===== src/rtl/neuron_layer_scheduler.sv =====
// neuron_layer_scheduler
// Time-multiplexes one shared full_neuron datapath over NUM_NEURONS logical
// neurons. A per-neuron weight/bias bank is written through a config port
// while idle. One 4-element input vector is accepted per layer pass. The
// shared neuron is then evaluated once per logical neuron, and each
// registered result is streamed out under valid/ready back-pressure.
//
// Ports
//   clk, rst_n            clock, asynchronous active-low reset
//   in_valid/in_ready     input vector handshake
//   in_x0..in_x3          input vector elements (8b)
//   cfg_we/addr/sel/data  bank write: sel 0..3 = w0..w3, 4 = bias
//   cfg_err               one-cycle pulse after a dropped config write
//   nx*/nw*/nbias         operands driven to the shared full_neuron
//   neuron_result         combinational full_neuron output (18b)
//   out_valid/out_ready   result handshake
//   out_data/out_idx      registered result and its logical neuron index
//   out_last              result belongs to neuron NUM_NEURONS-1
//   layer_done            one-cycle pulse after the last result is taken
module neuron_layer_scheduler #(
    parameter  int NUM_NEURONS = 4,
    localparam int IDX_W       = (NUM_NEURONS > 1) ? $clog2(NUM_NEURONS) : 1
) (
    input  logic             clk,
    input  logic             rst_n,
    input  logic             in_valid,
    output logic             in_ready,
    input  logic [7:0]       in_x0,
    input  logic [7:0]       in_x1,
    input  logic [7:0]       in_x2,
    input  logic [7:0]       in_x3,
    input  logic             cfg_we,
    input  logic [IDX_W-1:0] cfg_addr,
    input  logic [2:0]       cfg_sel,
    input  logic [7:0]       cfg_data,
    output logic             cfg_err,
    output logic [7:0]       nx0,
    output logic [7:0]       nx1,
    output logic [7:0]       nx2,
    output logic [7:0]       nx3,
    output logic [7:0]       nw0,
    output logic [7:0]       nw1,
    output logic [7:0]       nw2,
    output logic [7:0]       nw3,
    output logic [7:0]       nbias,
    input  logic [17:0]      neuron_result,
    output logic             out_valid,
    input  logic             out_ready,
    output logic [17:0]      out_data,
    output logic [IDX_W-1:0] out_idx,
    output logic             out_last,
    output logic             layer_done
);

    typedef enum logic [1:0] {IDLE, RUN, EMIT} state_t;

    localparam logic [IDX_W-1:0] LAST_IDX = IDX_W'(NUM_NEURONS - 1);
    // One bit wider than an index so NUM_NEURONS itself is representable.
    localparam logic [IDX_W:0]   NUM_N    = (IDX_W + 1)'(NUM_NEURONS);

    state_t                              state;
    logic [IDX_W-1:0]                    idx;
    logic [3:0][7:0]                     x_lat;
    // Per neuron: entries 0..3 are w0..w3, entry 4 is the bias.
    logic [NUM_NEURONS-1:0][4:0][7:0]    bank;
    logic [4:0][7:0]                     cur;
    logic                                cfg_ok;

    // Select the bank entry of the neuron currently being scheduled. A
    // compare-based mux keeps non-power-of-two NUM_NEURONS free of
    // out-of-range reads.
    always_comb begin
        cur = '0;
        for (int n = 0; n < NUM_NEURONS; n++) begin
            if (idx == IDX_W'(n)) cur = bank[n];
        end
    end

    assign nx0   = x_lat[0];
    assign nx1   = x_lat[1];
    assign nx2   = x_lat[2];
    assign nx3   = x_lat[3];
    assign nw0   = cur[0];
    assign nw1   = cur[1];
    assign nw2   = cur[2];
    assign nw3   = cur[3];
    assign nbias = cur[4];

    // The bank only changes while idle, so a pass always sees one
    // consistent set of weights.
    assign cfg_ok = (state == IDLE) && ({1'b0, cfg_addr} < NUM_N) && (cfg_sel <= 3'd4);

    always_ff @(posedge clk or negedge rst_n) begin
        if (!rst_n) begin
            state      <= IDLE;
            idx        <= '0;
            x_lat      <= '0;
            bank       <= '0;
            out_data   <= '0;
            out_idx    <= '0;
            out_last   <= 1'b0;
            out_valid  <= 1'b0;
            cfg_err    <= 1'b0;
            layer_done <= 1'b0;
            in_ready   <= 1'b1;
        end else begin
            cfg_err    <= 1'b0;
            layer_done <= 1'b0;

            if (cfg_we) begin
                if (cfg_ok) begin
                    for (int n = 0; n < NUM_NEURONS; n++) begin
                        for (int s = 0; s < 5; s++) begin
                            if (cfg_addr == IDX_W'(n) && cfg_sel == 3'(s))
                                bank[n][s] <= cfg_data;
                        end
                    end
                end else begin
                    cfg_err <= 1'b1;
                end
            end

            case (state)
                IDLE: begin
                    if (in_valid && in_ready) begin
                        x_lat    <= {in_x3, in_x2, in_x1, in_x0};
                        idx      <= '0;
                        in_ready <= 1'b0;
                        state    <= RUN;
                    end
                end
                RUN: begin
                    // Operands were stable for the whole cycle; capture the
                    // shared neuron's answer for this logical neuron.
                    out_data  <= neuron_result;
                    out_idx   <= idx;
                    out_last  <= (idx == LAST_IDX);
                    out_valid <= 1'b1;
                    state     <= EMIT;
                end
                EMIT: begin
                    if (out_ready) begin
                        out_valid <= 1'b0;
                        if (out_last) begin
                            layer_done <= 1'b1;
                            in_ready   <= 1'b1;
                            state      <= IDLE;
                        end else begin
                            idx   <= idx + 1'b1;
                            state <= RUN;
                        end
                    end
                end
                default: begin
                    out_valid <= 1'b0;
                    in_ready  <= 1'b1;
                    state     <= IDLE;
                end
            endcase
        end
    end

endmodule


===== config.mk =====
export PLATFORM = asap7
export DESIGN_NAME = neuron_layer_scheduler
export DESIGN_NICKNAME = d
export VERILOG_FILES = /design/src/rtl/neuron_layer_scheduler.sv
export SDC_FILE = /design/constraint.sdc
export NUM_CORES = 1
export LEC_CHECK = 0
export BUFFER_PORTS_ARGS = -buffer_cell BUFx4_ASAP7_75t_R
export CAP_MARGIN = 10
export CORE_MARGIN = 1.2
export CORE_UTILIZATION = 54
export CORNER = BC
export DETAILED_ROUTE_END_ITERATION = 6
export PLACE_DENSITY = 0.77
export SYNTH_ARGS = -nofsm -noshare
export SYNTH_HDL_FRONTEND = slang
export SYNTH_SLANG_ARGS = --single-unit
export TNS_END_PERCENT = 100

===== constraint.sdc =====
# times in ps, capacitances in fF
create_clock -name clk -period 218 [get_ports clk]
set_clock_uncertainty 15 [all_clocks]
set_input_delay 10.9 -clock clk [delete_from_list [all_inputs] [get_ports clk]]
set_output_delay 10.9 -clock clk [all_outputs]
set_load 5 [all_outputs]

===== asap7_excerpts/config.mk =====
# Excerpt of asap7/config.mk
# The design's config.mk overrides what is set with ?=.
export DONT_USE_CELLS          = *x1p*_ASAP7* *xp*_ASAP7*
export DONT_USE_CELLS          += SDF* ICG*
export IO_PLACER_H             ?= M4
export IO_PLACER_V             ?= M5
export PLACE_DENSITY ?= 0.60
export MIN_ROUTING_LAYER       ?= M2
export MIN_CLK_ROUTING_LAYER   ?= M4
export MAX_ROUTING_LAYER       ?= M7

===== asap7_excerpts/tech.lef =====
# Excerpt of asap7/lef/asap7_tech_1x_201209.lef
LAYER M2
  TYPE ROUTING ;
  DIRECTION HORIZONTAL ;
  WIDTH 0.018 ;
  PITCH 0.045 0.036 ;
END M2
LAYER M3
  TYPE ROUTING ;
  DIRECTION VERTICAL ;
  PITCH 0.036 ;
  WIDTH 0.018 ;
END M3
LAYER M4
  TYPE ROUTING ;
  DIRECTION HORIZONTAL ;
  PITCH 0.048 ;
  WIDTH 0.024 ;
END M4
LAYER M5
  TYPE ROUTING ;
  DIRECTION VERTICAL ;
  PITCH 0.048 ;
  WIDTH 0.024 ;
END M5
LAYER M6
  TYPE ROUTING ;
  DIRECTION HORIZONTAL ;
  PITCH 0.064 ;
  WIDTH 0.032 ;
END M6
LAYER M7
  TYPE ROUTING ;
  DIRECTION VERTICAL ;
  PITCH 0.064 ;
  WIDTH 0.032 ;
  TYPE ROUTING ;
  DIRECTION VERTICAL ;
END M7
# Excerpt of asap7/lef/asap7sc7p5t_28_R_1x_220121a.lef
SITE asap7sc7p5t
  CLASS CORE ;
  SIZE 0.054 BY 0.270 ;
END asap7sc7p5t

===== asap7_excerpts/setRC.tcl =====
# Excerpt of asap7/setRC.tcl
# Resistance in kohm and capacitance in fF, per um of wire. Final timing uses extracted values instead.
set_layer_rc -layer M2 -resistance 4.62311E-02 -capacitance 1.84542E-01
set_layer_rc -layer M3 -resistance 3.63251E-02 -capacitance 1.53955E-01
set_layer_rc -layer M4 -resistance 2.03083E-02 -capacitance 1.89434E-01
set_layer_rc -layer M5 -resistance 1.93005E-02 -capacitance 1.71593E-01
set_layer_rc -layer M6 -resistance 1.18619E-02 -capacitance 1.76146E-01
set_layer_rc -layer M7 -resistance 1.25311E-02 -capacitance 1.47030E-01
set_wire_rc -signal -resistance 3.23151E-02 -capacitance 1.73323E-01
set_wire_rc -clock -resistance 5.13971E-02 -capacitance 1.44549E-01

===== asap7_excerpts/cells.lib =====
/* Parts of the Liberty data used for synthesis and timing (excerpt, values as in the source). It
   holds, for a selection of cell families, the type with the most instances after synthesis. It
   also covers part of the worst setup path after layout. Delay tables are given for some arcs of
   that path. Where several tables fit an arc's edges, the slowest sets its delay; tables that set
   no delay on this path are left out. The other tables are samples, cut to their first index
   points. All files have the units and conditions of the first. Everything else is left out. */
/* asap7/lib/NLDM/asap7sc7p5t_AO_RVT_FF_nldm_211120.lib.gz */
library (asap7sc7p5t_AO_RVT_FF_nldm_211120) {
  delay_model : table_lookup;
  capacitive_load_unit (1,ff);
  leakage_power_unit : "1pW";
  time_unit : "1ps";
  voltage_unit : "1V";
  nom_temperature : 0;
  nom_voltage : 0.77;
  operating_conditions (PVT_0P77V_0C) {
    process : 1;
    temperature : 0;
    voltage : 0.77;
  }
  lu_table_template (delay_template_7x7_x1) {
    variable_1 : input_net_transition;
    variable_2 : total_output_net_capacitance;
  }
  cell (AO21x1_ASAP7_75t_R) {
    area : 0.08748;
    leakage_power () {
      value : 82.0151;
    }
    pin (Y) {
      direction : output;
      function : "(A1 * A2) + (B)";
      timing () {
        related_pin : "B";
        timing_sense : positive_unate;
        timing_type : combinational;
        when : "(!A1 * A2)";
        cell_fall (delay_template_7x7_x1) {
          index_1 ("5, 10, 20, 40, 80, 160, 320");
          index_2 ("0.72, 1.44, 2.88, 5.76, 11.52, 23.04, 46.08");
          values ( \
            "14.9859, 17.1689, 20.9613, 27.8794, 41.2786, 67.9014, 121.083", \
            "16.1007, 18.2854, 22.0666, 28.9953, 42.4014, 69.0261, 122.209", \
            "18.1893, 20.3957, 24.1997, 31.1317, 44.5267, 71.1549, 124.335", \
            "21.4145, 23.7052, 27.5874, 34.5734, 48.0512, 74.688, 127.859", \
            "26.231, 28.6314, 32.6428, 39.769, 53.2913, 80.0352, 133.199", \
            "33.7709, 36.3984, 40.5847, 47.8101, 61.3779, 88.0961, 141.433", \
            "45.2899, 48.1824, 52.787, 60.49, 74.245, 101.124, 154.347" \
          );
        }
      }
    }
    pin (A1) {
      direction : input;
      capacitance : 0.620008;
      rise_capacitance : 0.620008;
      fall_capacitance : 0.611597;
    }
    pin (A2) {
      direction : input;
      capacitance : 0.634173;
      rise_capacitance : 0.634173;
      fall_capacitance : 0.634001;
    }
    pin (B) {
      direction : input;
      capacitance : 0.634463;
      rise_capacitance : 0.626818;
      fall_capacitance : 0.634463;
    }
  }
}
/* asap7/lib/NLDM/asap7sc7p5t_INVBUF_RVT_FF_nldm_220122.lib.gz */
library (asap7sc7p5t_INVBUF_RVT_FF_nldm_211120) {
  cell (INVx1_ASAP7_75t_R) {
    area : 0.04374;
    leakage_power () {
      value : 32.6162;
    }
    pin (Y) {
      direction : output;
      function : "!A";
    }
    pin (A) {
      direction : input;
      capacitance : 0.683716;
      rise_capacitance : 0.683678;
      fall_capacitance : 0.683716;
    }
  }
}
/* asap7/lib/NLDM/asap7sc7p5t_OA_RVT_FF_nldm_211120.lib.gz */
library (asap7sc7p5t_OA_RVT_FF_nldm_211120) {
  lu_table_template (delay_template_7x7_x1) {
    variable_1 : input_net_transition;
    variable_2 : total_output_net_capacitance;
  }
  cell (OA211x2_ASAP7_75t_R) {
    area : 0.11664;
    pin (Y) {
      direction : output;
      function : "(A1 * B * C) + (A2 * B * C)";
      timing () {
        related_pin : "B";
        timing_sense : positive_unate;
        timing_type : combinational;
        when : "(A1 * A2 * C)";
        cell_fall (delay_template_7x7_x1) {
          index_1 ("5, 10, 20, 40, 80, 160, 320");
          index_2 ("1.44, 2.88, 5.76, 11.52, 23.04, 46.08, 92.16");
          values ( \
            "25.5709, 28.4498, 33.0229, 40.6906, 54.6497, 81.6411, 135.344", \
            "27.1545, 30.0301, 34.6137, 42.2793, 56.2518, 83.2508, 136.919", \
            "30.2822, 33.1619, 37.7473, 45.4664, 59.4371, 86.4662, 140.152", \
            "37.2423, 40.0897, 44.6696, 52.339, 66.1468, 93.1346, 146.809", \
            "48.6831, 51.7503, 56.5542, 64.3494, 78.3568, 105.297, 158.872", \
            "65.2794, 68.6959, 73.9071, 82.1731, 96.3258, 123.216, 176.919", \
            "90.0987, 93.9446, 99.7867, 108.586, 123.282, 150.49, 204.032" \
          );
        }
      }
    }
    pin (A1) {
      direction : input;
      capacitance : 0.541166;
      rise_capacitance : 0.536639;
      fall_capacitance : 0.541166;
    }
    pin (A2) {
      direction : input;
      capacitance : 0.570419;
      rise_capacitance : 0.570067;
      fall_capacitance : 0.570419;
    }
    pin (B) {
      direction : input;
      capacitance : 0.437017;
      rise_capacitance : 0.437017;
      fall_capacitance : 0.430291;
    }
    pin (C) {
      direction : input;
      capacitance : 0.447261;
      rise_capacitance : 0.447261;
      fall_capacitance : 0.439142;
    }
  }
}
/* asap7/lib/NLDM/asap7sc7p5t_SIMPLE_RVT_FF_nldm_211120.lib.gz */
library (asap7sc7p5t_SIMPLE_RVT_FF_nldm_250407) {
  lu_table_template (delay_template_7x7) {
    variable_1 : input_net_transition;
    variable_2 : total_output_net_capacitance;
  }
  cell (NAND2x1_ASAP7_75t_R) {
    area : 0.08748;
    pin (Y) {
      direction : output;
      function : "(!A) + (!B)";
      timing () {
        related_pin : "B";
        timing_sense : negative_unate;
        timing_type : combinational;
        cell_fall (delay_template_7x7) {
          index_1 ("5, 10, 20, 40, 80, 160, 320");
          index_2 ("0.72, 1.44, 2.88, 5.76, 11.52, 23.04, 46.08");
          values ( \
            "5.07962, 6.60964, 9.56679, 15.401, 26.994, 50.1675, 96.4414", \
            "6.2146, 8.04685, 11.0664, 16.9149, 28.5445, 51.6913, 98.0291", \
            "7.52647, 9.95867, 13.8238, 19.9753, 31.6101, 54.7895, 101.113", \
            "9.01385, 12.2779, 17.3905, 25.3686, 37.7962, 60.9974, 107.375", \
            "10.4924, 14.7092, 21.5665, 32.2384, 48.427, 73.4517, 119.847", \
            "11.2839, 16.9624, 26.0131, 40.2937, 61.8858, 94.5008, 144.766", \
            "10.0819, 17.6799, 29.8127, 48.5209, 77.6413, 121.129, 186.739" \
          );
        }
      }
    }
    pin (A) {
      direction : input;
      capacitance : 1.07898;
      rise_capacitance : 1.07898;
      fall_capacitance : 1.04531;
    }
    pin (B) {
      direction : input;
      capacitance : 1.08055;
      rise_capacitance : 1.07894;
      fall_capacitance : 1.08055;
    }
  }
}
/* asap7/lib/NLDM/asap7sc7p5t_SEQ_RVT_FF_nldm_220123.lib */
library (asap7sc7p5t_SEQ_RVT_FF_nldm_220123) {
  power_lut_template (passive_power_template_7x1) {
    variable_1 : input_transition_time;
  }
  cell (DFFASRHQNx1_ASAP7_75t_R) {
    area : 0.37908;
    leakage_power () {
      value : 190.671;
    }
    pin (QN) {
      direction : output;
      function : "IQN";
    }
    pin (CLK) {
      direction : input;
      capacitance : 0.503152;
      rise_capacitance : 0.503152;
      fall_capacitance : 0.502958;
      internal_power () {
        when : "(!D * !RESETN * !SETN * !QN)";
        rise_power (passive_power_template_7x1) {
          index_1 ("5, 10");
          values ( \
            "0.3345, 0.32966" \
          );
        }
      }
    }
    pin (D) {
      direction : input;
      capacitance : 0.623429;
      rise_capacitance : 0.623429;
      fall_capacitance : 0.620511;
    }
    pin (RESETN) {
      direction : input;
      capacitance : 0.802909;
      rise_capacitance : 0.802909;
      fall_capacitance : 0.800303;
    }
    pin (SETN) {
      direction : input;
      capacitance : 1.16446;
      rise_capacitance : 1.16211;
      fall_capacitance : 1.16446;
    }
    ff (IQN,IQNN) {
      clear : "!SETN";
      clocked_on : "CLK";
      next_state : "!D";
      preset : "!RESETN";
    }
  }
}

# Cells and area after synthesis, for the excerpt's cell types
# synth_cells_by_type
lib_cell	count	total_area_um2
DFFASRHQNx1	221	83.777
AO21x1	178	15.571
INVx1	153	6.692
NAND2x1	92	8.048
OA211x2	41	4.782
other types (20)	470	46.073
all cells	1155	164.944

# Cell delays on the worst setup path of the routed design
# Extracted parasitics: loads include the wires, and delays are computed at the effective capacitance, not at the whole load.
# layout_path_start
path_type	register to output
launch_clock_arrival_ps	71.7
# layout_path_arcs
lib_cell	arc	edges	wire_delay_in_ps	input_transition_ps	output_load_fF	cell_delay_ps	t_out_ps
DFFASRHQNx1	CLK -> QN	rise -> rise	0.0	12.2	2.29	46.0	117.7
BUFx6f	A -> Y	rise -> rise	0.2	24.0	16.13	20.8	138.7
BUFx12f	A -> Y	rise -> rise	2.1	22.7	19.36	17.6	158.4
NAND2x1	B -> Y	rise -> fall	5.9	24.7	0.53	7.2	171.5
OA211x2	B -> Y	fall -> fall	0.0	9.1	1.30	26.5	198.0
AO21x1	B -> Y	fall -> fall	0.2	10.8	0.72	16.3	214.5
BUFx4	A -> Y	fall -> fall	0.1	7.5	5.72	21.7	236.2
# layout_capture
t_arrival_ps	237.4
required_time_ps	192.1
path_slack_ps	-45.3

==> metrics.txt <==
# TYPE chip_impl_metric gauge
chip_impl_info{name="status",value="finished with violations"} 1
chip_impl_info{name="failed_checks",value="negative setup slack"} 1
chip_impl_metric{name="timing.reg2reg.worst_path_depth",unit=""} 5
chip_impl_info{name="rsz0062_at_grt",value="yes"} 1
chip_impl_metric{name="area_growth_syn_to_layout",unit="%"} 38.3
chip_impl_metric{name="async_flop_share",unit="%"} 100
chip_impl_metric{name="ctsHtreeMaxLevel",unit=""} 1
chip_impl_metric{name="cts_num_sinks",unit=""} 221
chip_impl_metric{name="routed_wl",unit="mm"} 4.54
chip_impl_metric{name="detail_route.vias_per_cell",unit=""} 6.90
chip_impl_metric{name="route.detailed.drc",unit=""} 0
chip_impl_metric{name="ys_ff_latch",unit=""} 221
chip_impl_metric{name="die_w",unit="um"} 19.9
chip_impl_metric{name="drv.max_cap_violation_count",unit=""} 0
chip_impl_info{name="hold_class",value="primary input to flip-flop"} 1
chip_impl_metric{name="preCtsSetupSlack",unit="ps"} 17.9
chip_impl_info{name="timing.setup.critical_path_class",value="flip-flop to output pin"} 1
chip_impl_metric{name="place.detailed.hpwl",unit="mm"} 2.37
chip_impl_info{name="cts-root-buf",value="BUFx4_ASAP7_75t_R"} 1
chip_impl_metric{name="fin_crit_period",unit="ps"} 263
chip_impl_metric{name="r2r_setup_slack",unit="ps"} 6
chip_impl_metric{name="first_global_vias",unit=""} 13008
chip_impl_metric{name="pin_count_of_the_biggest_net_entering_global_routing",unit=""} 47
chip_impl_metric{name="firstDrtPassIters",unit=""} 4
chip_impl_metric{name="cts_inserted_buffers",unit=""} 26
chip_impl_info{name="cp_top_family",value="buffers and inverters"} 1
chip_impl_metric{name="avgSynthCellArea",unit="um2"} 0.143
chip_impl_metric{name="distinct_cell_type_count_after_synthesis",unit=""} 25
chip_impl_metric{name="groute.usage.overall",unit="%"} 13.7
chip_impl_metric{name="die_height",unit="um"} 19.9
chip_impl_metric{name="synth_warn",unit=""} 1
chip_impl_info{name="crit_path_end_kind",value="output pin"} 1
chip_impl_metric{name="critical_path_arrival",unit="ps"} 237
chip_impl_metric{name="ctsLongestPathBuffers",unit=""} 3
chip_impl_metric{name="num_antenna_cells",unit=""} 0
chip_impl_metric{name="ports",unit=""} 165
chip_impl_metric{name="power_density",unit="mW/mm2"} 39700
chip_impl_metric{name="drive_gt1_share",unit="%"} 42.2
chip_impl_metric{name="num_rows",unit=""} 64
chip_impl_metric{name="synth.cell_area",unit="um2"} 165
chip_impl_metric{name="setup_ws",unit="ps"} -45.3
chip_impl_metric{name="final.fill_count",unit=""} 1360
chip_impl_info{name="cts_tree",value="built"} 1
chip_impl_info{name="critical_path.slowest_cell",value="DFFASRHQNx1_ASAP7_75t_R"} 1
chip_impl_metric{name="dr.first_iter.drc_count",unit=""} 339
chip_impl_metric{name="gp_congestion",unit=""} 0.538
chip_impl_info{name="layout_common_cells",value="BUFx2_ASAP7_75t_R (361), DFFASRHQNx1_ASAP7_75t_R (221), TIEHIx1_ASAP7_75t_R (221)"} 1
chip_impl_metric{name="core_footprint",unit="um2"} 300
chip_impl_metric{name="fin_nets",unit=""} 1951
chip_impl_metric{name="seq_area_frac_synth",unit="%"} 50.8
chip_impl_metric{name="fp.dieArea",unit="um2"} 395
chip_impl_metric{name="num_vias",unit=""} 13983
chip_impl_metric{name="hold_path_depth",unit=""} 7
chip_impl_info{name="worst_hold_startpoint",value="neuron_result[16]"} 1
chip_impl_info{name="timing.hold.worst_endpoint",value="out_data[16]$_DFFE_PN0P_"} 1
chip_impl_info{name="start_kind",value="flip-flop"} 1
chip_impl_metric{name="critical_path.max_stage_delay",unit="ps"} 46
chip_impl_metric{name="avgRoutedWirePerCell",unit="um"} 2.24
chip_impl_metric{name="count_of_buffers_from_port_buffering",unit=""} 164
chip_impl_metric{name="cp_data_required_time",unit="ps"} 192
chip_impl_metric{name="finalMaxSlewViolations",unit=""} 0
chip_impl_metric{name="slew-limit-headroom",unit="%"} 55.6
chip_impl_metric{name="layout.cell_area.non_filler",unit="um2"} 228
chip_impl_metric{name="hold_violations",unit=""} 0
chip_impl_metric{name="peak_supply_drop",unit="mV"} 9.88
chip_impl_metric{name="fmax",unit="GHz"} 3.80
chip_impl_metric{name="global_route_wire_length_before_repair",unit="mm"} 6.93
chip_impl_metric{name="worst_pin_slew",unit="ps"} 142
chip_impl_metric{name="initial_core_util",unit="%"} 54.9
chip_impl_info{name="ys_dominant_reg_cell",value="DFFASRHQNx1_ASAP7_75t_R"} 1
chip_impl_metric{name="clkSlewWorstSetupHoldPaths",unit="ps"} 12
chip_impl_metric{name="setup_viol",unit=""} 40
chip_impl_metric{name="final_min_period_over_clock_period",unit="%"} 121
chip_impl_metric{name="placedInstanceArea",unit="um2"} 191
chip_impl_info{name="beginning_of_the_worst_register_to_register_path",value="state[1]$_DFFE_PN0P_"} 1
chip_impl_metric{name="synth_cells",unit=""} 1155
chip_impl_metric{name="clkLatencyLatePin",unit="ps"} 73
chip_impl_info{name="crit_path_cell_trace",value="BUFx6f -> BUFx12f -> NAND2x1 -> OA211x2 -> AO21x1 -> BUFx4"} 1
chip_impl_metric{name="critical_path_buf_inv_count",unit=""} 3
chip_impl_metric{name="p_leak",unit="nW"} 119
chip_impl_info{name="final_common_cell",value="BUFx2_ASAP7_75t_R"} 1
chip_impl_metric{name="final_antenna_net_count",unit=""} 0
chip_impl_metric{name="cp_max_fo",unit=""} 20
chip_impl_metric{name="overflow_after_grt",unit=""} 0
chip_impl_info{name="r2r_end",value="bank[135]$_DFFE_PN0P_"} 1
-- registers in the layout, indices dropped and copies added, names as in the netlist, 2 cells and up --
signal / count
nx0: 8
state: 2
idx: 2
out_data: 18
nx1: 8
nx3: 8
bank: 160
nx2: 8
out_idx: 2
-- power breakdown --
group	leakage [nW]	internal (mW)	switching, mW	total, mW
Combinational	87.7	2.57	2.32	4.89
Clock	5.77	0.777	0.553	1.33
Sequential	25.7	2.39	0.457	2.84
Total	119	5.73	3.33	9.06
-- routing by layer --
| layer | track usage, % | vias up | wire, um |
|---|---|---|---|
| M1 | - | 5017 | - |
| M2 | 29.8 | 7576 | 1330 |
| M3 | 30.1 | 1217 | 2380 |
| M4 | 3.68 | 173 | 675 |
| M5 | 2.72 | 0 | 151 |
| M6 | 0 | 0 | 0 |
| M7 | 0 | - | 0 |
-- worst register-to-register path, stage delays in order, from the launching register on --
cell and delay [ps]:
DFFASRHQNx1_ASAP7_75t_R 50, AND2x4_ASAP7_75t_R 21, AND5x2_ASAP7_75t_R 41, BUFx6f_ASAP7_75t_R 27, AND3x1_ASAP7_75t_R 29, AO21x2_ASAP7_75t_R 12
-- synth_stat cells (6+ instances only) --
master / number / area, um2
AO21x1_ASAP7_75t_R: 178 / 15.6
DFFASRHQNx1_ASAP7_75t_R: 221 / 83.8
BUFx3_ASAP7_75t_R: 8 / 0.700
INVx1_ASAP7_75t_R: 153 / 6.69
OR2x2_ASAP7_75t_R: 19 / 1.66
AO21x2_ASAP7_75t_R: 58 / 5.92
OAI21x1_ASAP7_75t_R: 19 / 2.22
BUFx2_ASAP7_75t_R: 61 / 4.45
AND2x2_ASAP7_75t_R: 11 / 0.962
BUFx6f_ASAP7_75t_R: 18 / 2.62
OA211x2_ASAP7_75t_R: 41 / 4.78
AOI21x1_ASAP7_75t_R: 31 / 3.62
OA21x2_ASAP7_75t_R: 44 / 4.49
AND3x1_ASAP7_75t_R: 101 / 8.84
AND4x1_ASAP7_75t_R: 6 / 0.612
NAND2x1_ASAP7_75t_R: 92 / 8.05
NOR2x1_ASAP7_75t_R: 74 / 6.47
-- final cells by class --
cell class              count  area (um2)  share of cell area (%)
repair buffers            574        52.0                    22.8
clock inverters             1      0.0875                  0.0384
well taps                 128        3.73                    1.64
clock buffers              43        6.71                    2.94
flip-flops and latches    221        83.8                    36.7
multi-input cells         686        65.4                    28.7
inverters                 153        6.74                    2.95
tie cells                 221        9.67                    4.24
-- stage by stage --
step | std cells | hold slack, ps | TNS (ps) | utilization, % | power [mW]
floorplan | 1375 | -29.9 | 0 | - | 5.85
global placement | 1617 | 12.2 | 0 | 63.6 | 6.85
detailed placement | 1617 | 11.3 | 0 | 63.6 | 6.89
CTS | 2004 | -24.2 | -1551 | 75.0 | 8.85
global route | 2027 | 0.0106 | -1867 | 75.9 | 9.30
finish | 2027 | 2.42 | -1565 | 75.9 | 9.06
-- cells by family after synthesis --
kind of cell,synth area share [%]
compound gates,22.3
simple gates,17.2
buf+inv,9.71
flops,50.8
other cells,0.0265
-- how the worst max path moves through the flow --
stage	cells past startpoint	to	start	slack [ps]
final	6	nw0[1]	idx[0]$_DFFE_PN0P_	-45
after global placement	6	bank[25]$_DFFE_PN0P_	state[1]$_DFFE_PN0P_	19
after global routing	6	nw0[1]	idx[0]$_DFFE_PN0P_	-51
after CTS	6	nw0[4]	idx[0]$_DFFE_PN0P_	-43
after floorplan	7	bank[30]$_DFFE_PN0P_	state[0]$_DFFE_PN0P_	21
after detailed placement	6	bank[31]$_DFFE_PN0P_	state[1]$_DFFE_PN0P_	18
-- timing repair --
action / CTS / global route
setup endpoints to repair: 40 / 45
hold buffers: 336 / 17
hold endpoints to repair: 439 / 15
cloned: 5 / 4
gates resized for setup: 76 / 19
pin swaps: 0 / 1
setup buffers: 2 / 2
No activity file was read; power rests on OpenSTA's default activity.
